[src/rtl/score_digit_render.sv]
// score_digit_render: draws the two-digit BCD score as two scaled 8x8 glyphs.
// The score is sampled once per frame at position (0,0), so a score change
// part-way through a frame cannot tear the digits.
// Pixel path: 2-cycle fixed latency.
//   Stage 1 does the box test and works out cell, glyph row and glyph column.
//   Stage 2 does the glyph ROM lookup and registers oPixOn.
// Optional feature: define SCORE_BLINK_EN to make the digits flicker for
// BLINK_FRAMES frames after a score change.
module score_digit_render #(
  parameter int H_TOT        = 800,
  parameter int V_TOT        = 525,
  parameter int X0           = 296,
  parameter int Y0           = 16,
  parameter int SCALE_LOG2   = 2,
  parameter int BLINK_FRAMES = 30
) (
  input  logic                     iClk,
  input  logic                     iRst_n,
  input  logic [7:0]               iScore,
  input  logic [$clog2(H_TOT)-1:0] iHPos,
  input  logic [$clog2(V_TOT)-1:0] iVPos,
  output logic                     oPixOn,
  output logic [7:0]               oFrameScore
);

  localparam int HW     = $clog2(H_TOT);
  localparam int VW     = $clog2(V_TOT);
  localparam int CELL_W = 8 << SCALE_LOG2;

  localparam logic [HW-1:0] X0_H    = HW'(X0);
  localparam logic [VW-1:0] Y0_V    = VW'(Y0);
  localparam logic [HW-1:0] BOX_W_H = HW'(2 * CELL_W);
  localparam logic [VW-1:0] BOX_H_V = VW'(CELL_W);

  // Returns one 8-bit glyph row, with the leftmost column in bit 7.
  // The 5x7 font sits in columns 1..5. Row 7 is blank. Nibbles 10-15 are blank.
  function automatic logic [7:0] glyph_row(input logic [3:0] nib, input logic [2:0] row);
    logic [4:0] f;
    case ({nib, row})
      7'h00: f = 5'b01110; 7'h01: f = 5'b10001; 7'h02: f = 5'b10011; 7'h03: f = 5'b10101;
      7'h04: f = 5'b11001; 7'h05: f = 5'b10001; 7'h06: f = 5'b01110;
      7'h08: f = 5'b00100; 7'h09: f = 5'b01100; 7'h0A: f = 5'b00100; 7'h0B: f = 5'b00100;
      7'h0C: f = 5'b00100; 7'h0D: f = 5'b00100; 7'h0E: f = 5'b01110;
      7'h10: f = 5'b01110; 7'h11: f = 5'b10001; 7'h12: f = 5'b00001; 7'h13: f = 5'b00010;
      7'h14: f = 5'b00100; 7'h15: f = 5'b01000; 7'h16: f = 5'b11111;
      7'h18: f = 5'b11111; 7'h19: f = 5'b00010; 7'h1A: f = 5'b00100; 7'h1B: f = 5'b00010;
      7'h1C: f = 5'b00001; 7'h1D: f = 5'b10001; 7'h1E: f = 5'b01110;
      7'h20: f = 5'b00010; 7'h21: f = 5'b00110; 7'h22: f = 5'b01010; 7'h23: f = 5'b10010;
      7'h24: f = 5'b11111; 7'h25: f = 5'b00010; 7'h26: f = 5'b00010;
      7'h28: f = 5'b11111; 7'h29: f = 5'b10000; 7'h2A: f = 5'b11110; 7'h2B: f = 5'b00001;
      7'h2C: f = 5'b00001; 7'h2D: f = 5'b10001; 7'h2E: f = 5'b01110;
      7'h30: f = 5'b00110; 7'h31: f = 5'b01000; 7'h32: f = 5'b10000; 7'h33: f = 5'b11110;
      7'h34: f = 5'b10001; 7'h35: f = 5'b10001; 7'h36: f = 5'b01110;
      7'h38: f = 5'b11111; 7'h39: f = 5'b00001; 7'h3A: f = 5'b00010; 7'h3B: f = 5'b00100;
      7'h3C: f = 5'b01000; 7'h3D: f = 5'b01000; 7'h3E: f = 5'b01000;
      7'h40: f = 5'b01110; 7'h41: f = 5'b10001; 7'h42: f = 5'b10001; 7'h43: f = 5'b01110;
      7'h44: f = 5'b10001; 7'h45: f = 5'b10001; 7'h46: f = 5'b01110;
      7'h48: f = 5'b01110; 7'h49: f = 5'b10001; 7'h4A: f = 5'b10001; 7'h4B: f = 5'b01111;
      7'h4C: f = 5'b00001; 7'h4D: f = 5'b00010; 7'h4E: f = 5'b01100;
      default: f = 5'b00000;
    endcase
    return {1'b0, f, 2'b00};
  endfunction

  logic            frame_start_s;
  logic [HW-1:0]   dx_s;
  logic [VW-1:0]   dy_s;
  logic [7:0]      snap_q, snap_d;
  logic            in_box_q, in_box_d;
  logic            sel_ones_q, sel_ones_d;
  logic [3:0]      nib_q, nib_d;
  logic [2:0]      row_q, row_d;
  logic [2:0]      col_q, col_d;
  logic [7:0]      glyph_s;
  logic            mask_s;
  logic            pix_q, pix_d;

  assign frame_start_s = (iHPos == {HW{1'b0}}) && (iVPos == {VW{1'b0}});
  assign dx_s          = iHPos - X0_H;
  assign dy_s          = iVPos - Y0_V;

  // Next snapshot: take the live score only at the frame-start position.
  always_comb begin
    if (frame_start_s) begin
      snap_d = iScore;
    end else begin
      snap_d = snap_q;
    end
  end

  // Stage 1 decode: box test, cell select, glyph row and column from the offsets.
  always_comb begin
    in_box_d   = (iHPos >= X0_H) && (dx_s < BOX_W_H) && (iVPos >= Y0_V) && (dy_s < BOX_H_V);
    sel_ones_d = dx_s[SCALE_LOG2 + 3];
    col_d      = dx_s[SCALE_LOG2 + 2 -: 3];
    row_d      = dy_s[SCALE_LOG2 + 2 -: 3];
    if (sel_ones_d) begin
      nib_d = snap_q[3:0];
    end else begin
      nib_d = snap_q[7:4];
    end
  end

  // Stage 2 pixel: ROM row lookup and column pick.
  // A zero tens digit is blanked so that a single-digit score has no leading zero.
  always_comb begin
    glyph_s = glyph_row(nib_q, row_q);
    if (!in_box_q || mask_s) begin
      pix_d = 1'b0;
    end else if (!sel_ones_q && (nib_q == 4'd0)) begin
      pix_d = 1'b0;
    end else begin
      pix_d = glyph_s[3'd7 - col_q];
    end
  end

  // Snapshot and both pipeline stages; all of them are cleared by reset.
  always_ff @(posedge iClk or negedge iRst_n) begin
    if (!iRst_n) begin
      snap_q     <= 8'h00;
      in_box_q   <= 1'b0;
      sel_ones_q <= 1'b0;
      nib_q      <= 4'h0;
      row_q      <= 3'd0;
      col_q      <= 3'd0;
      pix_q      <= 1'b0;
    end else begin
      snap_q     <= snap_d;
      in_box_q   <= in_box_d;
      sel_ones_q <= sel_ones_d;
      nib_q      <= nib_d;
      row_q      <= row_d;
      col_q      <= col_d;
      pix_q      <= pix_d;
    end
  end

`ifdef SCORE_BLINK_EN
  localparam int BW = ($clog2(BLINK_FRAMES + 1) < 3) ? 3 : $clog2(BLINK_FRAMES + 1);

  logic [BW-1:0] blink_q, blink_d;

  // Blink counter: a score change at frame start reloads it.
  // Otherwise it counts down once per frame until it reaches zero.
  always_comb begin
    if (frame_start_s && (iScore != snap_q)) begin
      blink_d = BW'(BLINK_FRAMES);
    end else if (frame_start_s && (blink_q != {BW{1'b0}})) begin
      blink_d = blink_q - {{(BW-1){1'b0}}, 1'b1};
    end else begin
      blink_d = blink_q;
    end
  end

  // Blink counter register.
  always_ff @(posedge iClk or negedge iRst_n) begin
    if (!iRst_n) begin
      blink_q <= {BW{1'b0}};
    end else begin
      blink_q <= blink_d;
    end
  end

  // Counter bit 2 gives 4 frames on and 4 frames off while the blink runs.
  assign mask_s = (blink_q != {BW{1'b0}}) && blink_q[2];
`else
  // Without the blink feature the mask is constant low.
  // BLINK_FRAMES is never negative, so this compare is always false.
  assign mask_s = (BLINK_FRAMES < 32'sd0);
`endif

  assign oPixOn      = pix_q;
  assign oFrameScore = snap_q;

endmodule

[config.mk]
export PLATFORM = ihp-sg13g2
export DESIGN_NAME = score_digit_render
export DESIGN_NICKNAME = d
export VERILOG_FILES = /design/src/rtl/score_digit_render.sv
export SDC_FILE = /design/constraint.sdc
export NUM_CORES = 1
export LEC_CHECK = 0
export BUFFER_PORTS_ARGS = -buffer_cell sg13g2_buf_2
export CAP_MARGIN = 20
export CORE_MARGIN = 18
export CORE_UTILIZATION = 40
export CTS_BUF_LIST = sg13g2_buf_16
export CTS_CLUSTER_DIAMETER = 80
export DETAILED_ROUTE_END_ITERATION = 8
export GPL_TIMING_DRIVEN = 0
export PLACE_DENSITY_LB_ADDON = 0.3
export SLEW_MARGIN = 20
export SYNTH_ARGS = -nofsm -noshare
export SYNTH_HDL_FRONTEND = slang
export SYNTH_SLANG_ARGS = --single-unit
[constraint.sdc]
create_clock -name iClk -period 2.5 [get_ports iClk]
set_clock_uncertainty 0.1 [all_clocks]
set_input_delay 0.25 -clock iClk [delete_from_list [all_inputs] [get_ports iClk]]
set_output_delay 0.25 -clock iClk [all_outputs]
set_load 0.02 [all_outputs]
==> summary.txt, run 1 <==
Run status
  – Outcome: complete, no violations

Place
  – Placed insts: 232
  – HPWL after DPL: 4680 um
  – Buffers added on ports: 38
  – DP Worst Slack: 0.797 ns
  – Gpl congestion: 0.573

Global routing
  – Grt Metal2 use: 15.0%
  – Pin count of the biggest net entering global routing: 9
  – First-pass GRT wire length: 9670 um
  – Total track usage: 5.97%
  – GRT overflow: 0
  – Gr busiest metal: Metal2
  – Vias in the first global route: 1548
  – GR Util Metal3: 9.54%
  – Metal4 Track Usage GR: 0%
  – Initial antenna violation count: 0

Layout
  – Most frequent cells in the layout: buf_2, dfrbpq_1, buf_1, a21oi_1
  – Non-Filler Instances: 240
  – Final core utilization: 50.7%
  – Commonest non-fill, non-tap cell in the layout: buf_2
  – Fin nets: 269
  – Share of layout cells above drive strength 1: 26.3%
  – Antenna diode count: 0
  – Layout area overhead: 24.3%

Worst setup path
  – Max stage delay cell, worst path: dfrbpq_1
  – CP Data Arrival Time: 1.59 ns
  – Crit. End Element: flip-flop
  – Crit-path max FO: 8
  – Crit path max-delay family: buffers and inverters
  – Critical Path Source Type: flip-flop
  – Critical-path cell list: buf_8 -> buf_1 -> buf_8 -> buf_1 -> nand3_1 -> nand3_1 -> a221oi_1 -> or4_1 -> a221oi_1
  – Critical path buffer and inverter count: 4
  – Required time worst endpoint: 2.38 ns
  – CP max stage delay: 0.24 ns
  – Setup CP Type: flip-flop to flip-flop

Clock network
  – Total clock sinks: 21
  – Maximum clock insertion buffer count: 2
  – CTS resizes: 0
  – Root Buffer: buf_16
  – TritonCTS Buffers: 5
  – Max H-tree Level: 2
  – Post-CTS Setup Bufs: 0
  – CTS tree: done
  – Clock latency at the later pin of the worst-skew pair: 0.13 ns
  – Hold Buf Count CTS: 0
  – Clock transition at path regs: 0.02 ns

Timing
  – Worst slew pin tran: 0.345 ns
  – Fin crit share: 68.5%
  – Setup-failing EPs final: 0
  – Max-fanout violation count: 0
  – RSZ-0062 raised after global routing: no
  – Setup ws final: 0.786 ns
  – Fin Hold WS: 0.118 ns
  – Sum Neg Setup Slack: 0 ns
  – Final Max Tran Viols: 0
  – Rel. slew slack: 86.3%
  – Hold Fails Final Rpt: 0
  – Highest Clock Rate: 584 MHz
  – Crit path time final: 1.71 ns

Route
  – Via count: 1524
  – Total Wirelength: 5870 um
  – Initial DRC Count: 110
  – First-pass DRT Iterations: 4
  – DR vias/cell: 6.35
  – Wire per inst: 24.5 um
  – Final antenna-violating net count: 0
  – DRC Markers: 0

Logic synthesis
  – #FFs+latches synth: 21
  – Count of different cell masters after synthesis: 33
  – Net Count, Synth: 210
  – Cell count after synthesis: 180
  – Post-Synthesis Cell Area: 2830 sq um
  – Seq/Total Area, Yosys: 36.3%
  – Yosys warns: 1
  – Syn Area/Cell: 15.7 sq um

Die
  – I/O pin count: 39
  – Core Area: 6950 sq um
  – Die footprint: 14400 sq um
  – Row count: 22
  – # Taps: 0
  – Chip height: 120 um
  – Horiz. Die Dim: 120 um
  – Starting density of the core: 40.8%

Flow run
  – Max-cap violation count: 0

Hold path
  – Hold WC Path Type: input port to flip-flop

Power and ir drop
  – Power Density: 270 nW/um^2
  – VDD IR-drop max: 7.65 mV
  – P_leak: 236 nW
worst register-to-register path, stage delays in order (launching register included):
cell	delay, ns
dfrbpq_1	0.24
buf_8	0.11
buf_1	0.17
buf_8	0.13
buf_1	0.17
nand3_1	0.12
nand3_1	0.05
a221oi_1	0.08
or4_1	0.23
a221oi_1	0.16
cells by family (layout without fill, tap and decap cells):
family                    after synthesis  after routing  share of synthesized area (%)
DFF                                    21             21                           36.3
and+or+nand+nor                        78             78                           27.7
xor gates and xnor gates                6              6                           3.08
muxes                                  12             12                           7.69
AOI/OAI and AO/OA                      42             42                           15.5
buffers and inverters                  21             81                           9.74
synth_stat cells (all sizes together):
library cell / instances / area share, %
nor2: 9 / 2.4
a22oi: 5 / 1.9
a21o: 3 / 1.3
nand4: 6 / 2.3
nand3b: 4 / 1.8
inv: 8 / 1.6
a221oi: 7 / 3.6
nand3: 8 / 2.6
xnor2: 3 / 1.5
or3: 1 / 0.45
or4: 3 / 1.5
nor4: 4 / 2.7
nor2b: 13 / 4.4
mux2: 12 / 7.7
and4: 1 / 0.51
a21oi: 15 / 4.8
o21ai: 12 / 3.8
or2: 2 / 0.64
nand2: 9 / 2.3
buf: 13 / 8.1
nand2b: 8 / 2.6
xor2: 3 / 1.5
and2: 4 / 1.3
nor3: 6 / 2.2
dfrbpq: 21 / 36
path summary, 6_finish.rpt:
| check | start | endpoint | cells after the start | slack [ns] |
|---|---|---|---|---|
| setup / recovery | nib_q[1] | oPixOn | 9 | 0.79 |
| hold / removal | iVPos[3] | row_q[1] | 1 | 0.12 |
| setup reg to reg | nib_q[1] | oPixOn | 9 | 0.79 |
| hold reg to reg | in_box_q | oPixOn | 2 | 0.19 |
| max in group asynchronous | iRst_n | row_q[0] | 2 | 1.85 |
| min in group asynchronous | iRst_n | oFrameScore[7] | 2 | 0.36 |
flip-flops by register name (all words and copies together) (netlist names):
name / cells
sel_ones_q: 1
row_q: 3
nib_q: 4
oPixOn: 1
oFrameScore: 8
in_box_q: 1
col_q: 3
layout make-up:
class | count | area [sq um]
clock buffer | 5 | 227
timing repair buffer | 52 | 446
buffer | 13 | 230
multi-input combinational | 138 | 1530
clock inverter | 3 | 16.3
fill | 414 | 3420
sequential | 21 | 1030
inverter | 8 | 45.4
per-stage QoR:
stage	area, sq um	total power, mW
after floorplan	2830	0.519
after global placement	3180	0.551
after detailed placement	3280	0.555
after CTS	3520	0.959
after global routing	3520	0.983
final	3520	0.952
metal layers:
layer / vias up / wire, um
Metal1: 782 / -
Metal2: 677 / 2830
Metal3: 65 / 2750
Metal4: 0 / 293
Metal5: - / 0
power by group:
part / internal, mW / switching (mW)
logic: 0.0456 / 0.0460
registers: 0.459 / 0.00280
clock network: 0.294 / 0.103
No activity file was read; power rests on OpenSTA's default activity.
==> run 2, diff against run 1 <==
- ABC_AREA: unset -> 1
- clock period: 2.5 -> 1.6 ns (I/O delays scaled with it)
==> run 2 against run 1 <==
  * Final area shrank 0.93%
  * Worst setup slack lost 0.71 ns
  * Synthesized cell count grew 13%
  * Sequential share of layout area grew 0.33 points
  * Register-to-register slack lost 0.71 ns
  * Worst hold slack lost 0.096 ns
  * Utilization grew 2.8 points
  * Sequential power grew 56%
  * First-iteration DRC count grew 6.4%
  * Total power grew 56%
  * Highest routed layer unchanged
==> summary.txt, run 2 <==
Worst setup path
  – FF-to-FF Start: row_q[0]
  – Reg2reg setup slack: 0.08 ns
  – Critical-path cell list: buf_16 -> buf_16 -> inv_8 -> buf_16 -> buf_16 -> nand3_1 -> buf_2 -> nand2_2 -> a21oi_2 -> o21ai_1 -> nand3_1 -> nand2_1 -> nand2_1 -> nand2_1 -> nand2_1 -> nor2_1
  – Reg2reg end: oPixOn
  – Critical Path Source Type: flip-flop
  – Required time worst endpoint: 1.51 ns
  – Crit-path max FO: 8
  – Worst r2r path cells: 16
  – CP Data Arrival Time: 1.43 ns
  – Crit. End Element: flip-flop
  – Crit path max-delay family: simple AND/OR/NAND/NOR gates
  – Critical path buffer and inverter count: 6
  – Max stage delay cell, worst path: dfrbpq_2
  – Setup CP Type: flip-flop to flip-flop
  – CP max stage delay: 0.19 ns

Power and ir drop
  – Internal: 1.25 mW
  – Combinational fraction of design power: 9.6%
  – Sequential share of power: 48.8%
  – Power Density: 425 nW/um^2
  – Sw frac: 15.8%
  – Sw Pwr: 234 uW
  – P_leak: 210 nW
  – Clk pwr share: 41.7%
  – VDD IR-drop max: 5.44 mV

Route
  – DRC Markers: 0
  – DR vias/cell: 5.64
  – First-pass DRT Iterations: 4
  – Final antenna-violating net count: 0
  – Initial DRC Count: 117
  – Wire per inst: 19.4 um
  – Via count: 1478
  – Total Wirelength: 5080 um

Timing
  – Highest Clock Rate: 658 MHz
  – Fin crit share: 94.9%
  – Crit path time final: 1.52 ns
  – Final Max Tran Viols: 0
  – Worst slew pin tran: 0.250 ns
  – Rel. slew slack: 90.0%
  – Max-fanout violation count: 0
  – Setup-failing EPs final: 0
  – Hold Fails Final Rpt: 0
  – Setup ws final: 0.0813 ns

Place
  – HPWL after DPL: 4170 um
  – Buffers added on ports: 38
  – Placed insts: 252
  – Gpl congestion: 0.518
  – DP Worst Slack: -0.221 ns

Die
  – Die footprint: 14000 sq um
  – Core Area: 6520 sq um
  – I/O pin count: 39
  – Chip height: 118 um
  – Starting density of the core: 41.7%
  – # Taps: 0
  – Row count: 21
  – Horiz. Die Dim: 118 um

Layout
  – Layout area overhead: 28.3%
  – Share of layout cells above drive strength 1: 25.2%
  – Antenna diode count: 0
  – Non-Filler Instances: 262
  – Most frequent cells in the layout: nand2_1, buf_2, nand3_1, dfrbpq_1, inv_1
  – Largest register FFs: 8
  – Commonest non-fill, non-tap cell in the layout: nand2_1
  – Fin nets: 291

Global routing
  – Pin count of the biggest net entering global routing: 9
  – Vias in the first global route: 1543
  – Initial antenna violation count: 0
  – First-pass GRT wire length: 8570 um
  – Total track usage: 5.43%
  – GRT overflow: 0

Clock network
  – Max H-tree Level: 2
  – Total clock sinks: 21
  – Hold Buf Count CTS: 0
  – TritonCTS Buffers: 5
  – Maximum clock insertion buffer count: 2
  – Root Buffer: buf_16
  – CTS tree: done
  – Clock latency at the later pin of the worst-skew pair: 0.13 ns
  – Clock transition at path regs: 0.02 ns

Logic synthesis
  – Post-Synthesis Cell Area: 2720 sq um
  – Count of different cell masters after synthesis: 25
  – Count leader, synth: nand2_1
  – Yosys top cell area share: 37.8%
  – Syn Area/Cell: 13.3 sq um
  – Yosys warns: 1
  – Net Count, Synth: 234
  – Dominant cells by area after synthesis: dfrbpq_1, nand2_1, mux2_1
  – #FFs+latches synth: 21
  – Dominant synthesized flop cell: dfrbpq_1
  – Cell count after synthesis: 204
  – Seq/Total Area, Yosys: 37.8%
  – Cell taking the most area after synthesis: dfrbpq_1
  – Post-synth top cells: nand2_1, dfrbpq_1, nand3_1

Hold path
  – Hold path startpoint: iVPos[3]
  – Hold WC Path Type: input port to flip-flop
  – Hold Crit Depth: 1
  – Hold-critical path endpoint: row_q[1]

Run status
  – Outcome: complete, no violations

Flow run
  – Max-cap violation count: 0
run 2: cell types whose count changed after synthesis, sizes merged, moves of 4 or more:
cell,previous run,this run
nor2b,13,4
o21ai,12,7
buf,13,6
nand2b,8,3
a221oi,7,0
inv,8,18
nand4,6,1
nand2,9,72
a22oi,5,0
nand3,8,20
a21oi,15,11
nand3b,4,0
nor2,9,18
and2,4,0
run 2: per-layer routing:
layer / up-vias / global-route usage, % / wire, um
Metal4: 0 / 0 / 185
Metal2: 645 / 13.2 / 2530
Metal5: - / 0 / 0
Metal1: 793 / - / -
Metal3: 40 / 9.04 / 2370
run 2: per-stage QoR:
stage	util [%]	TNS (ns)	power [mW]	area, sq um	hold WS [ns]
6_report	53.6	0	1.48	3490	0.0222
5_1_grt	53.6	-0.00163	1.53	3490	0.0149
3_5_place_dp	48.1	-0.221	0.856	3140	0.159
3_3_place_gp	47.0	0	0.851	3060	0.158
2_1_floorplan	-	0	0.805	2720	0.0922
4_1_cts	52.3	0	1.48	3410	0.0151
run 2: layout make-up:
type | count | area (sq um)
fillers | 385 | 3030
multi-input cells | 159 | 1460
flip-flops and latches | 21 | 1030
repair buffers | 50 | 513
clock buffers | 5 | 227
plain buffers | 6 | 127
inverters | 18 | 114
clock inverters | 3 | 16.3
run 2: logic make-up (layout without fill, tap and decap cells):
family	Yosys count	in the layout	synth area share, %
xor gates and xnor gates	2	2	1.07
muxes	12	12	8.01
buffers and inverters	24	82	8.87
DFF	21	21	37.8
AOI/OAI and AO/OA	18	18	6.60
and+or+nand+nor	127	127	37.6
run 2: how the worst max path moves through the flow:
stage | to | depth (start not counted) | slack (ns) | start
2_1_floorplan | oPixOn | 13 | 0.37 | row_q[0]
3_3_place_gp | oPixOn | 14 | 0.20 | row_q[2]
3_5_place_dp | oPixOn | 15 | -0.22 | row_q[0]
4_1_cts | oPixOn | 16 | 0.02 | row_q[0]
5_1_grt | oPixOn | 16 | -0.002 | row_q[0]
6_report | oPixOn | 16 | 0.08 | row_q[0]
run 2: power groups by stage:
stage	logic, mW	clock network, mW	registers (mW)
after floorplan	0.0787	0	0.726
after global placement	0.124	0	0.727
after detailed placement	0.129	0	0.727
after CTS	0.131	0.627	0.723
after global routing	0.159	0.649	0.724
final	0.142	0.618	0.723
run 2: worst reg2reg max path, stage delays in order (launching register included):
cell      delay (ns)
dfrbpq_2        0.19
buf_16          0.08
buf_16          0.07
inv_8           0.03
buf_16          0.06
buf_16          0.07
nand3_1         0.11
buf_2           0.12
nand2_2         0.05
a21oi_2         0.06
o21ai_1         0.12
nand3_1         0.10
nand2_1         0.04
nand2_1         0.05
nand2_1         0.04
nand2_1         0.05
nor2_1          0.06
run 2: what timing repair did:
action,in CTS,in global routing
gates resized for setup,3,11
endpoints found under the setup margin,1,1
pin swaps,1,3
setup buffers,2,0
hold endpoints to repair,0,0
